**src/rtl/weight_reg_bank_if.sv**
```systemverilog
// Write-side bus of the weight register bank: two independent write ports
// sharing a single ready, driven by the host (master) into the bank (slave).
interface weight_reg_bank_if #(
    parameter int DATA_W = 8,
    parameter int ADDR_W = 3
);
    logic              wr_valid_a;
    logic [ADDR_W-1:0] wr_addr_a;
    logic [DATA_W-1:0] wr_data_a;
    logic              wr_valid_b;
    logic [ADDR_W-1:0] wr_addr_b;
    logic [DATA_W-1:0] wr_data_b;
    logic              wr_ready;

    modport master (
        output wr_valid_a, wr_addr_a, wr_data_a,
        output wr_valid_b, wr_addr_b, wr_data_b,
        input  wr_ready
    );

    modport slave (
        input  wr_valid_a, wr_addr_a, wr_data_a,
        input  wr_valid_b, wr_addr_b, wr_data_b,
        output wr_ready
    );
endinterface

```
**src/rtl/weight_reg_bank.sv**
```systemverilog
// Double-buffered weight bank: host writes land in a shadow bank, commit copies
// dirty entries to the active bank, clear sweeps both banks to zero.
module weight_reg_bank #(
    parameter int DATA_W   = 8,
    parameter int DEPTH    = 8,
    parameter int ADDR_W   = $clog2(DEPTH),
    parameter int STEP_IDX = 6
) (
    input  logic                    clk,
    input  logic                    reset,
    weight_reg_bank_if.slave        wr,
    input  logic                    commit,
    output logic                    commit_done,
    input  logic                    step_inc,
    input  logic                    clear,
    output logic                    clear_done,
    output logic                    busy,
    input  logic [ADDR_W-1:0]       rd_addr,
    input  logic                    rd_sel,
    output logic [DATA_W-1:0]       rd_data,
    output logic [DEPTH*DATA_W-1:0] active_flat,
    output logic [DATA_W-1:0]       step_count,
    output logic [DEPTH-1:0]        dirty
);

    typedef enum logic {
        IDLE  = 1'b0,
        CLEAR = 1'b1
    } state_t;

    localparam logic [ADDR_W-1:0] LAST_IDX = ADDR_W'(DEPTH - 1);

    state_t            state;
    logic [ADDR_W-1:0] cnt;
    logic [DATA_W-1:0] shadow [DEPTH];
    logic [DATA_W-1:0] active [DEPTH];

    logic              ready;
    logic              accept_a;
    logic              accept_b;
    logic              step_lost;
    logic [DATA_W-1:0] step_next;
    logic [DATA_W-1:0] rd_word;

    function automatic logic in_range(input logic [ADDR_W-1:0] addr);
        return 32'(addr) < 32'(DEPTH);
    endfunction

    assign ready       = (state == IDLE) && !reset;
    assign wr.wr_ready = ready;
    assign busy        = (state == CLEAR);
    assign step_count  = active[STEP_IDX];

    assign accept_a = wr.wr_valid_a && ready && in_range(wr.wr_addr_a);
    assign accept_b = wr.wr_valid_b && ready && in_range(wr.wr_addr_b);

    // A commit that copies a dirty step entry overrides the same-cycle increment.
    assign step_lost = commit && !clear && dirty[STEP_IDX];
    assign step_next = (active[STEP_IDX] == '1) ? active[STEP_IDX]
                                                : active[STEP_IDX] + 1'b1;

    always_comb begin
        rd_word = '0;
        if (in_range(rd_addr)) begin
            rd_word = rd_sel ? shadow[rd_addr] : active[rd_addr];
        end
    end

    always_comb begin
        active_flat = '0;
        for (int i = 0; i < DEPTH; i++) begin
            active_flat[i*DATA_W +: DATA_W] = active[i];
        end
    end

    always_ff @(posedge clk) begin
        if (reset) begin
            state       <= IDLE;
            cnt         <= '0;
            dirty       <= '0;
            rd_data     <= '0;
            commit_done <= 1'b0;
            clear_done  <= 1'b0;
            // NOTE: both banks are flops, not RAM, so they can and must reset to zero.
            for (int i = 0; i < DEPTH; i++) begin
                shadow[i] <= '0;
                active[i] <= '0;
            end
        end else begin
            commit_done <= 1'b0;
            clear_done  <= 1'b0;
            rd_data     <= rd_word;

            case (state)
                IDLE: begin
                    if (clear) begin
                        state <= CLEAR;
                        cnt   <= '0;
                    end else if (commit) begin
                        for (int i = 0; i < DEPTH; i++) begin
                            if (dirty[i]) begin
                                active[i] <= shadow[i];
                                dirty[i]  <= 1'b0;
                            end
                        end
                        commit_done <= 1'b1;
                    end

                    if (step_inc && !step_lost) begin
                        active[STEP_IDX] <= step_next;
                    end

                    // NOTE: later non-blocking writes win, so port B overrides A on a
                    // shared address and a fresh write re-dirties a committed entry.
                    if (accept_a) begin
                        shadow[wr.wr_addr_a] <= wr.wr_data_a;
                        dirty[wr.wr_addr_a]  <= 1'b1;
                    end
                    if (accept_b) begin
                        shadow[wr.wr_addr_b] <= wr.wr_data_b;
                        dirty[wr.wr_addr_b]  <= 1'b1;
                    end
                end

                CLEAR: begin
                    shadow[cnt] <= '0;
                    active[cnt] <= '0;
                    dirty[cnt]  <= 1'b0;
                    if (cnt == LAST_IDX) begin
                        state      <= IDLE;
                        clear_done <= 1'b1;
                    end else begin
                        cnt <= cnt + 1'b1;
                    end
                end

                default: state <= IDLE;
            endcase
        end
    end

endmodule
```
**src/flat_wrapper.sv**
```systemverilog
// flat-port wrapper written by rule: the top's interface ports become plain ports
module weight_reg_bank_flat 
#(
    parameter int DATA_W   = 8,
    parameter int DEPTH    = 8,
    parameter int ADDR_W   = $clog2(DEPTH),
    parameter int STEP_IDX = 6
)
  (clk, reset, commit, commit_done, step_inc, clear, clear_done, busy, rd_addr, rd_sel, rd_data, active_flat, step_count, dirty, wr_wr_valid_a, wr_wr_addr_a, wr_wr_data_a, wr_wr_valid_b, wr_wr_addr_b, wr_wr_data_b, wr_wr_ready);
  weight_reg_bank_if #(.DATA_W(DATA_W), .ADDR_W(ADDR_W)) wr_i ();
  input  logic clk;
  input  logic reset;
  input  logic commit;
  output logic commit_done;
  input  logic step_inc;
  input  logic clear;
  output logic clear_done;
  output logic busy;
  input  logic [ADDR_W-1:0] rd_addr;
  input  logic rd_sel;
  output logic [DATA_W-1:0] rd_data;
  output logic [DEPTH*DATA_W-1:0] active_flat;
  output logic [DATA_W-1:0] step_count;
  output logic [DEPTH-1:0] dirty;
  input wire logic [$bits(wr_i.wr_valid_a)-1:0] wr_wr_valid_a;
  input wire logic [$bits(wr_i.wr_addr_a)-1:0] wr_wr_addr_a;
  input wire logic [$bits(wr_i.wr_data_a)-1:0] wr_wr_data_a;
  input wire logic [$bits(wr_i.wr_valid_b)-1:0] wr_wr_valid_b;
  input wire logic [$bits(wr_i.wr_addr_b)-1:0] wr_wr_addr_b;
  input wire logic [$bits(wr_i.wr_data_b)-1:0] wr_wr_data_b;
  output wire logic [$bits(wr_i.wr_ready)-1:0] wr_wr_ready;
  assign wr_i.wr_valid_a = wr_wr_valid_a;
  assign wr_i.wr_addr_a = wr_wr_addr_a;
  assign wr_i.wr_data_a = wr_wr_data_a;
  assign wr_i.wr_valid_b = wr_wr_valid_b;
  assign wr_i.wr_addr_b = wr_wr_addr_b;
  assign wr_i.wr_data_b = wr_wr_data_b;
  assign wr_wr_ready = wr_i.wr_ready;
  weight_reg_bank #(.DATA_W(DATA_W), .DEPTH(DEPTH), .ADDR_W(ADDR_W), .STEP_IDX(STEP_IDX)) u_core (.clk(clk), .reset(reset), .wr(wr_i), .commit(commit), .commit_done(commit_done), .step_inc(step_inc), .clear(clear), .clear_done(clear_done), .busy(busy), .rd_addr(rd_addr), .rd_sel(rd_sel), .rd_data(rd_data), .active_flat(active_flat), .step_count(step_count), .dirty(dirty));
endmodule
```
**config.mk**
```make
export PLATFORM = asap7
export DESIGN_NAME = weight_reg_bank_flat
export DESIGN_NICKNAME = d
export VERILOG_FILES = /design/src/rtl/weight_reg_bank_if.sv /design/src/rtl/weight_reg_bank.sv /design/src/flat_wrapper.sv
export SDC_FILE = /design/constraint.sdc
export NUM_CORES = 1
export LEC_CHECK = 0
export ABC_AREA = 0
export BUFFER_PORTS_ARGS = -buffer_cell BUFx2_ASAP7_75t_R
export CAP_MARGIN = 10
export CORE_ASPECT_RATIO = 0.75
export CORE_MARGIN = 1
export CORE_UTILIZATION = 30
export CORNER = WC
export CTS_CLUSTER_SIZE = 14
export DETAILED_ROUTE_END_ITERATION = 10
export GPL_TIMING_DRIVEN = 0
export REMOVE_ABC_BUFFERS = 1
export SLEW_MARGIN = 20
export SYNTH_ARGS = -nofsm -noshare
export SYNTH_HDL_FRONTEND = slang
export SYNTH_SLANG_ARGS = --single-unit
```
**constraint.sdc**
```tcl
# times in ps, capacitances in fF
create_clock -name clk -period 1033 [get_ports clk]
set_clock_uncertainty 10 [all_clocks]
set_input_delay 206.6 -clock clk [delete_from_list [all_inputs] [get_ports clk]]
set_output_delay 206.6 -clock clk [all_outputs]
set_load 0.5 [all_outputs]
```
**asap7_excerpts/config.mk**
```make
# Excerpt of asap7/config.mk
# A value set with ?= is a default, which the design's own settings replace.
export DONT_USE_CELLS          = *x1p*_ASAP7* *xp*_ASAP7*
export DONT_USE_CELLS          += SDF* ICG*
export IO_PLACER_H             ?= M4
export IO_PLACER_V             ?= M5
export PLACE_DENSITY ?= 0.60
export MIN_ROUTING_LAYER       ?= M2
export MIN_CLK_ROUTING_LAYER   ?= M4
export MAX_ROUTING_LAYER       ?= M7
```
**asap7_excerpts/tech.lef**
```lef
# Excerpt of asap7/lef/asap7_tech_1x_201209.lef
LAYER M2
  TYPE ROUTING ;
  DIRECTION HORIZONTAL ;
  WIDTH 0.018 ;
  PITCH 0.045 0.036 ;
END M2
LAYER M3
  TYPE ROUTING ;
  DIRECTION VERTICAL ;
  PITCH 0.036 ;
  WIDTH 0.018 ;
END M3
LAYER M4
  TYPE ROUTING ;
  DIRECTION HORIZONTAL ;
  PITCH 0.048 ;
  WIDTH 0.024 ;
END M4
LAYER M5
  TYPE ROUTING ;
  DIRECTION VERTICAL ;
  PITCH 0.048 ;
  WIDTH 0.024 ;
END M5
LAYER M6
  TYPE ROUTING ;
  DIRECTION HORIZONTAL ;
  PITCH 0.064 ;
  WIDTH 0.032 ;
END M6
LAYER M7
  TYPE ROUTING ;
  DIRECTION VERTICAL ;
  PITCH 0.064 ;
  WIDTH 0.032 ;
  TYPE ROUTING ;
  DIRECTION VERTICAL ;
END M7
# Excerpt of asap7/lef/asap7sc7p5t_28_R_1x_220121a.lef
SITE asap7sc7p5t
  CLASS CORE ;
  SIZE 0.054 BY 0.270 ;
END asap7sc7p5t
```
**asap7_excerpts/setRC.tcl**
```tcl
# Excerpt of asap7/setRC.tcl
# kohm/um and fF/um, for estimates until the routed wires are extracted.
set_layer_rc -layer M2 -resistance 4.62311E-02 -capacitance 1.84542E-01
set_layer_rc -layer M3 -resistance 3.63251E-02 -capacitance 1.53955E-01
set_layer_rc -layer M4 -resistance 2.03083E-02 -capacitance 1.89434E-01
set_layer_rc -layer M5 -resistance 1.93005E-02 -capacitance 1.71593E-01
set_layer_rc -layer M6 -resistance 1.18619E-02 -capacitance 1.76146E-01
set_layer_rc -layer M7 -resistance 1.25311E-02 -capacitance 1.47030E-01
set_wire_rc -signal -resistance 3.23151E-02 -capacitance 1.73323E-01
set_wire_rc -clock -resistance 5.13971E-02 -capacitance 1.44549E-01
```
**asap7_excerpts/cells.lib**
```liberty
/* Parts of the Liberty data used for synthesis and timing (excerpt, values as in the source).
   Cells: for some kinds of gate, the type with the most total area after synthesis. It also covers
   part of the worst setup path after layout. Some of that path's arcs have their delay table, in
   full. Further tables are examples, with their first few index points only. Units and nominal
   conditions, the same in each file, are given once. Other cells, attributes and tables are
   omitted. */
/* asap7/lib/NLDM/asap7sc7p5t_AO_RVT_SS_nldm_211120.lib.gz */
library (asap7sc7p5t_AO_RVT_SS_nldm_211120) {
  delay_model : table_lookup;
  capacitive_load_unit (1,ff);
  leakage_power_unit : "1pW";
  time_unit : "1ps";
  voltage_unit : "1V";
  nom_temperature : 100;
  nom_voltage : 0.63;
  operating_conditions (PVT_0P63V_100C) {
    process : 1;
    temperature : 100;
    voltage : 0.63;
  }
  cell (AO221x1_ASAP7_75t_R) {
    area : 0.1458;
    leakage_power () {
      value : 1552.65;
    }
    pin (Y) {
      direction : output;
      function : "(A1 * A2) + (B1 * B2) + (C)";
      max_capacitance : 46.08;
    }
    pin (A1) {
      direction : input;
      capacitance : 0.437155;
    }
    pin (A2) {
      direction : input;
      capacitance : 0.404668;
    }
    pin (B1) {
      direction : input;
      capacitance : 0.483656;
    }
    pin (B2) {
      direction : input;
      capacitance : 0.451061;
    }
    pin (C) {
      direction : input;
      capacitance : 0.447895;
    }
  }
}
/* asap7/lib/NLDM/asap7sc7p5t_INVBUF_RVT_SS_nldm_220122.lib.gz */
library (asap7sc7p5t_INVBUF_RVT_SS_nldm_211120) {
  lu_table_template (delay_template_7x7_x1) {
    variable_1 : input_net_transition;
    variable_2 : total_output_net_capacitance;
  }
  cell (BUFx5_ASAP7_75t_R) {
    area : 0.11664;
    pin (Y) {
      direction : output;
      function : "A";
      max_capacitance : 184.32;
      timing () {
        related_pin : "A";
        timing_sense : positive_unate;
        timing_type : combinational;
        cell_fall (delay_template_7x7_x1) {
          index_1 ("5, 10, 20, 40, 80, 160, 320");
          index_2 ("2.88, 5.76, 11.52, 23.04, 46.08, 92.16, 184.32");
          values ( \
            "33.4945, 37.9218, 45.1187, 57.5431, 80.5742, 125.619, 215.286", \
            "35.1107, 39.5587, 46.786, 59.2075, 82.2489, 127.287, 216.998", \
            "38.6227, 43.0762, 50.3084, 62.7509, 85.7981, 130.853, 220.517", \
            "46.021, 50.4419, 57.6762, 70.1283, 93.1997, 138.243, 227.881", \
            "59.2103, 63.8142, 71.0839, 83.3676, 106.416, 151.456, 241.108", \
            "77.0526, 82.1227, 90.0061, 102.934, 126.181, 170.919, 260.514", \
            "100.507, 106.233, 115.04, 128.876, 152.679, 197.205, 287.159" \
          );
        }
      }
    }
    pin (A) {
      direction : input;
      capacitance : 0.587514;
    }
  }
  cell (INVx1_ASAP7_75t_R) {
    area : 0.04374;
    leakage_power () {
      value : 707.158;
    }
    pin (Y) {
      direction : output;
      function : "!A";
      max_capacitance : 46.08;
    }
    pin (A) {
      direction : input;
      capacitance : 0.578766;
    }
  }
}
/* asap7/lib/NLDM/asap7sc7p5t_OA_RVT_SS_nldm_211120.lib.gz */
library (asap7sc7p5t_OA_RVT_SS_nldm_211120) {
  cell (OA211x2_ASAP7_75t_R) {
    area : 0.11664;
    leakage_power () {
      value : 2244.72;
    }
    pin (Y) {
      direction : output;
      function : "(A1 * B * C) + (A2 * B * C)";
      max_capacitance : 92.16;
    }
    pin (A1) {
      direction : input;
      capacitance : 0.452518;
    }
    pin (A2) {
      direction : input;
      capacitance : 0.481403;
    }
    pin (B) {
      direction : input;
      capacitance : 0.364942;
    }
    pin (C) {
      direction : input;
      capacitance : 0.375156;
    }
  }
}
/* asap7/lib/NLDM/asap7sc7p5t_SEQ_RVT_SS_nldm_220123.lib */
library (asap7sc7p5t_SEQ_RVT_SS_nldm_220123) {
  power_lut_template (passive_power_template_7x1) {
    variable_1 : input_transition_time;
  }
  cell (DFFHQNx1_ASAP7_75t_R) {
    area : 0.2916;
    leakage_power () {
      value : 3148.24;
    }
    pin (QN) {
      direction : output;
      function : "IQN";
      max_capacitance : 46.08;
    }
    pin (CLK) {
      direction : input;
      capacitance : 0.446638;
      internal_power () {
        when : "(!D * !QN)";
        fall_power (passive_power_template_7x1) {
          index_1 ("5, 10, 20");
          values ( \
            "0.451302, 0.449199, 0.445102" \
          );
        }
      }
    }
    pin (D) {
      direction : input;
      capacitance : 0.524726;
    }
    ff (IQN,IQNN) {
      clocked_on : "CLK";
      next_state : "!D";
    }
  }
}
/* asap7/lib/NLDM/asap7sc7p5t_SIMPLE_RVT_SS_nldm_211120.lib.gz */
library (asap7sc7p5t_SIMPLE_RVT_SS_nldm_211120) {
  lu_table_template (delay_template_7x7_x1) {
    variable_1 : input_net_transition;
    variable_2 : total_output_net_capacitance;
  }
  power_lut_template (power_template_7x7_x1) {
    variable_1 : input_transition_time;
    variable_2 : total_output_net_capacitance;
  }
  cell (NOR2x1_ASAP7_75t_R) {
    area : 0.08748;
    pin (Y) {
      direction : output;
      function : "(!A * !B)";
      max_capacitance : 46.08;
      timing () {
        related_pin : "B";
        timing_sense : negative_unate;
        timing_type : combinational;
        cell_rise (delay_template_7x7_x1) {
          index_1 ("5, 10, 20, 40, 80, 160, 320");
          index_2 ("0.72, 1.44, 2.88, 5.76, 11.52, 23.04, 46.08");
          values ( \
            "12.1889, 16.9342, 26.1668, 44.5129, 81.1016, 154.208, 300.317", \
            "13.4956, 18.2622, 27.5688, 45.9378, 82.7083, 155.675, 301.895", \
            "16.5138, 21.2471, 30.6211, 48.9933, 85.4895, 158.619, 304.702", \
            "20.4932, 26.8619, 36.9603, 55.316, 91.9271, 164.929, 310.919", \
            "25.4163, 33.7926, 47.462, 68.3238, 104.858, 177.894, 323.032", \
            "30.898, 42.3245, 60.5409, 88.2329, 130.883, 203.894, 349.498", \
            "36.5327, 51.5052, 75.9461, 112.316, 169.817, 256.109, 400.973" \
          );
        }
      }
    }
    pin (A) {
      direction : input;
      capacitance : 0.940205;
    }
    pin (B) {
      direction : input;
      capacitance : 0.955654;
    }
  }
  cell (OR3x1_ASAP7_75t_R) {
    area : 0.08748;
    leakage_power () {
      value : 1201.74;
    }
    pin (Y) {
      direction : output;
      function : "(A) + (B) + (C)";
      max_capacitance : 46.08;
      timing () {
        related_pin : "C";
        timing_sense : positive_unate;
        timing_type : combinational;
        cell_rise (delay_template_7x7_x1) {
          index_1 ("5, 10, 20, 40, 80, 160, 320");
          index_2 ("0.72, 1.44, 2.88, 5.76, 11.52, 23.04, 46.08");
          values ( \
            "20.3787, 25.3569, 34.8384, 53.416, 90.3071, 163.919, 311.033", \
            "22.3247, 27.2784, 36.7692, 55.3506, 92.2447, 165.881, 312.98", \
            "25.8415, 30.7887, 40.28, 58.8839, 95.7981, 169.427, 316.541", \
            "31.9927, 36.9696, 46.4907, 65.1122, 102.049, 175.694, 322.813", \
            "40.4234, 45.4454, 54.9813, 73.7287, 110.695, 184.344, 331.441", \
            "51.9937, 57.2355, 66.8138, 85.4627, 122.404, 196.219, 343.371", \
            "67.084, 72.8118, 82.5984, 101.134, 138.098, 211.882, 359.214" \
          );
        }
      }
      internal_power () {
        related_pin : "C";
        rise_power (power_template_7x7_x1) {
          index_1 ("5, 10, 20");
          index_2 ("0.72, 1.44, 2.88");
          values ( \
            "0.078748, 0.0815725, 0.0838004", \
            "0.077174, 0.0799994, 0.0823772", \
            "0.0733139, 0.0756921, 0.078199" \
          );
        }
      }
    }
    pin (A) {
      direction : input;
      capacitance : 0.549179;
    }
    pin (B) {
      direction : input;
      capacitance : 0.510903;
    }
    pin (C) {
      direction : input;
      capacitance : 0.511424;
    }
  }
}
```
## Cells and area after synthesis, for the excerpt's cell types

Cells by type:

| cell type | count | total area (sq um) |
|---|---|---|
| DFFHQNx1 | 150 | 43.740 |
| OR3x1 | 158 | 13.822 |
| AO221x1 | 65 | 9.477 |
| OA211x2 | 73 | 8.515 |
| INVx1 | 170 | 7.436 |
| NOR2x1 | 31 | 2.712 |
| types not in the excerpt (33) | 504 | 49.105 |
| all cells | 1151 | 134.807 |

## Worst setup path after layout, arc by arc

With extracted wires. A load is pins plus wire; the timer also models wire resistance, so a delay can differ from the table's value at that load.

| start of the path | value |
|---|---|
| path type | in2reg |
| input arrival | 206.6 ps |

Arcs:

| cell type | timing arc | edge in and out | wire delay to the input (ps) | input transition (ps) | load (fF) | cell delay (ps) |
|---|---|---|---|---|---|---|
| BUFx5 | A -> Y | fall -> fall | 0.1 | 0.2 | 29.36 | 53.4 |
| BUFx16f | A -> Y | fall -> fall | 15.1 | 90.4 | 25.55 | 59.3 |
| OR4x1 | D -> Y | fall -> fall | 9.8 | 44.5 | 4.16 | 86.8 |
| BUFx4f | A -> Y | fall -> fall | 1.1 | 59.7 | 7.35 | 49.9 |
| BUFx4f | A -> Y | fall -> fall | 1.8 | 28.6 | 7.24 | 40.3 |
| BUFx4f | A -> Y | fall -> fall | 1.8 | 27.4 | 7.07 | 39.5 |
| BUFx4f | A -> Y | fall -> fall | 1.1 | 26.9 | 7.16 | 39.8 |
| BUFx4f | A -> Y | fall -> fall | 1.4 | 26.7 | 7.02 | 39.3 |
| BUFx4f | A -> Y | fall -> fall | 2.2 | 27.2 | 7.28 | 39.9 |
| NOR2x1 | B -> Y | fall -> rise | 1.5 | 27.4 | 6.13 | 53.4 |
| OR3x1 | C -> Y | rise -> rise | 0.8 | 113.5 | 0.99 | 47.2 |
| AOI21x1 | A2 -> Y | rise -> fall | 0.1 | 21.7 | 0.65 | 14.6 |

| end of the path | value |
|---|---|
| arrival | 806.7 ps |
| data required time | 1113.8 ps |
| path slack | 307.1 ps |

==> summary.md <==
| Metric | Value |
|---|---|
| Status | `finished clean` |
| Largest net degree at the start of global routing | `47` |
| Setup repair bufs after CTS | `0` |
| Setup TNS | `0 ps` |
| GRT M2 Usage | `between 20% and 30%` |
| Cells after synthesis | `~1,200` |
| Simple-gate area share of the yosys netlist | `between 20% and 30%` |
| Grt ovf | `0` |
| Yosys top cell by area | `DFFHQNx1` |
| Vias in the first global route | `around 9,900` |
| Wire length per cell | `~3.2 um` |
| Fin. Hold Viols | `0` |
| Async set or reset register ratio after synthesis | `0%` |
| Post-route ant nets | `0` |
| Period minus WS final | `approximately 730 ps` |
| CTS tree | `built` |
| Post-Synthesis Cell Area | `between 100 and 150 um^2` |
| DR pass1 iterations | `5` |
| Leak | `between 2 and 2.5 uW` |
| Gr busiest metal | `M2` |
| Final Power | `slightly below 400 uW` |
| Worst-Margin Slew | `approximately 200 ps` |
| Commonest cells in the netlist | `170 x INVx1, 158 x OR3x1, 150 x DFFHQNx1` |
| CP cell instances | `BUFx5 -> BUFx16f -> OR4x1 -> BUFx4f -> BUFx4f -> BUFx4f -> BUFx4f -> BUFx4f -> BUFx4f -> NOR2x1 -> OR3x1 -> AOI21x1` |
| Clk buf depth | `2` |
| Layout Nets | `around 1,200` |
| Max incr delay on CP | `just under 90 ps` |
| H-tree depth | `4` |
| Worst slew margin | `a little over a third` |
| CP arrival | `slightly above 800 ps` |
| Routed via count | `11,900` |
| Startpoint types | `primary input` |
| Number of synthesized register bits | `150` |
| Final number of setup-violating endpoints | `0` |
| Crit-path slowest cell | `OR4x1` |
| M4 usage | `3.30%` |
| IO Port Bufs | `124` |
| Fin worst setup slack | `307 ps` |
| CP most frequent cell | `BUFx4f` |
| Mean area per synthesized cell | `0.117 um^2` |
| Std-Cell Rows | `67` |
| M4 wire len | `568 um` |
| Worst VDD drop | `0.00134 V` |
| DRT iter0 DRCs | `470` |
| Slew Viols, Final | `0` |
| Area share of the leading cell type in the synthesized netlist | `32.4%` |
| Overall Global Routing Usage | `around a tenth` |
| Crit share post-route | `a little over two thirds` |
| Initial Util | `a little under a third` |
| Post_cts resized | `0` |
| Max FO, Critical Path | `29` |
| Clock sinks | `150` |
| Largest family of logic cells by synthesized area | `simple AND/OR/NAND/NOR gates` |
| DIE HEIGHT | `20.4 um` |
| Pwr dens | `about 2600 nW/um^2` |
| M2 Routed Length | `about 1700 um` |
| Worst hold path class | `flip-flop to flip-flop` |
| Critical path type | `primary input to flip-flop` |
| First-pass GRT wire length | `around 6100 um` |
| Xor/xnor cell area share of the yosys netlist | `0%` |
| Layout area overhead | `12.0%` |
| Post-synth cell types | `39` |
| Adder-Cell Fraction of Synth Area | `0%` |
| Io pins | `125` |
| Setup crit end kind | `flip-flop` |
| DR DRC count | `0` |
| Clock Latency Late Sink | `between 100 and 150 ps` |
| Prevailing post-synth register cell | `DFFHQNx1` |
| Critical path's top delay family | `buffers and inverters` |
| Drt via density | `~9` |
| Die extent in x | `~26 um` |
| Hold Buf Count CTS | `0` |
| Register area share after synthesis | `32.4%` |
| Clock-pin slew on the worst setup and hold paths | `between 15 and 20 ps` |
| Placed Area | `143 um^2` |
| WP buf/inv | `8` |
| Synth Warn # | `1` |
| Compound-Gate Fraction of Synth Area | `between 20% and 30%` |
| Share of cells above drive strength 1 | `roughly a quarter` |
| Core area | `442 um^2` |
| M3 Resource Use GR | `roughly 17%` |
| CTS Buf Count | `17` |
| Leading post-synthesis cells by cell area | `DFFHQNx1 32%, OR3x1 10%, AO221x1 7.0%, OA211x2 6.3%, INVx1 5.5%` |
| GPL Wtd Cong | `~0.60` |
| M3 routed WL | `1870 um` |
| Max frequency | `about 1400 MHz` |
| DIE AREA | `around 540 um^2` |
| Count leader, synth | `INVx1` |
| CTS Root Cell | `BUFx8` |
| Antenna cells | `0` |
| Dpl ws | `approximately 220 ps` |
| Number of max-cap violations | `0` |
| Final HPWL DP | `roughly 3100 um` |
| CP Data Required Time | `around 1100 ps` |
| Routed WL | `between 4000 and 5000 um` |
| RSZ-0062 raised after global routing | `false` |
| Final Cell Area | `approximately 150 um^2` |
[worst min-delay path: stages (launching register included)]
cell      delay (ps)
DFFHQNx1          75
OR3x1             29
AOI21x1           14
[flip-flops by register name, summed over array words and instances (netlist names)]
register	count
u_core.shadow	64
u_core.clear_done	1
u_core.busy	1
u_core.active	64
u_core.cnt	3
u_core.commit_done	1
u_core.dirty	8
u_core.rd_data	8
[cell usage in the layout (no fill, tap or decap), types with 37 or more instances in the layout]
| cell type | n |
|---|---|
| AOI21x1 | 60 |
| AO21x1 | 37 |
| AO221x1 | 65 |
| OA211x2 | 73 |
| INVx1 | 168 |
| AND4x1 | 72 |
| OR3x1 | 158 |
| NAND2x1 | 76 |
| BUFx2 | 123 |
| DFFHQNx1 | 149 |
| AND3x1 | 71 |
[worst paths after layout]
path / startpoint / end / slack (ps) / depth (start not counted)
worst min-delay path: u_core.shadow[4][4] / u_core.active[4][4] / 81 / 2
worst max-delay path: reset / u_core.active[4][1] / 307 / 12
worst max register to register: u_core.busy / u_core.active[4][1] / 391 / 11
worst min register to register: u_core.shadow[4][4] / u_core.active[4][4] / 81 / 2
[report_power, final]
part / internal (uW) / total (uW) / leakage (uW) / switching, uW
clock: 123 / 187 / 0.170 / 63.9
sequential: 143 / 148 / 0.386 / 4.62
combinational: 22.7 / 52.0 / 1.45 / 27.9
[logic make-up after synthesis]
group | Yosys count
AND/OR/NAND/NOR | 439
buffers and inverters | 282
AO/OA/AOI/OAI | 280
flip-flops | 150
[metrics by stage]
step | utilization, % | cells | hold WS [ps]
detailed placement | 32.3 | 1315 | 85.6
CTS | 34.1 | 1347 | 82.2
global placement | 31.5 | 1299 | 85.8
finish | 34.2 | 1349 | 81.1
floorplan | - | 1041 | 83.5
global route | 34.2 | 1349 | 86.0
[cell type report]
cell class | count | area, um^2
clock buffer | 26 | 7.45
clock inverter | 6 | 0.525
fill | 2150 | 291
inverter | 172 | 7.67
multi-input combinational | 719 | 74.6
sequential | 150 | 43.8
tap | 134 | 3.91
timing repair buffer | 142 | 13.1
[metal layers]
metal	up-vias	share of wire, %
M1	4207	-
M2	6475	40
M3	1040	43
M4	164	13
M5	0	4.1
M6	0	0
M7	-	0
No activity file was read; power rests on OpenSTA's default activity.
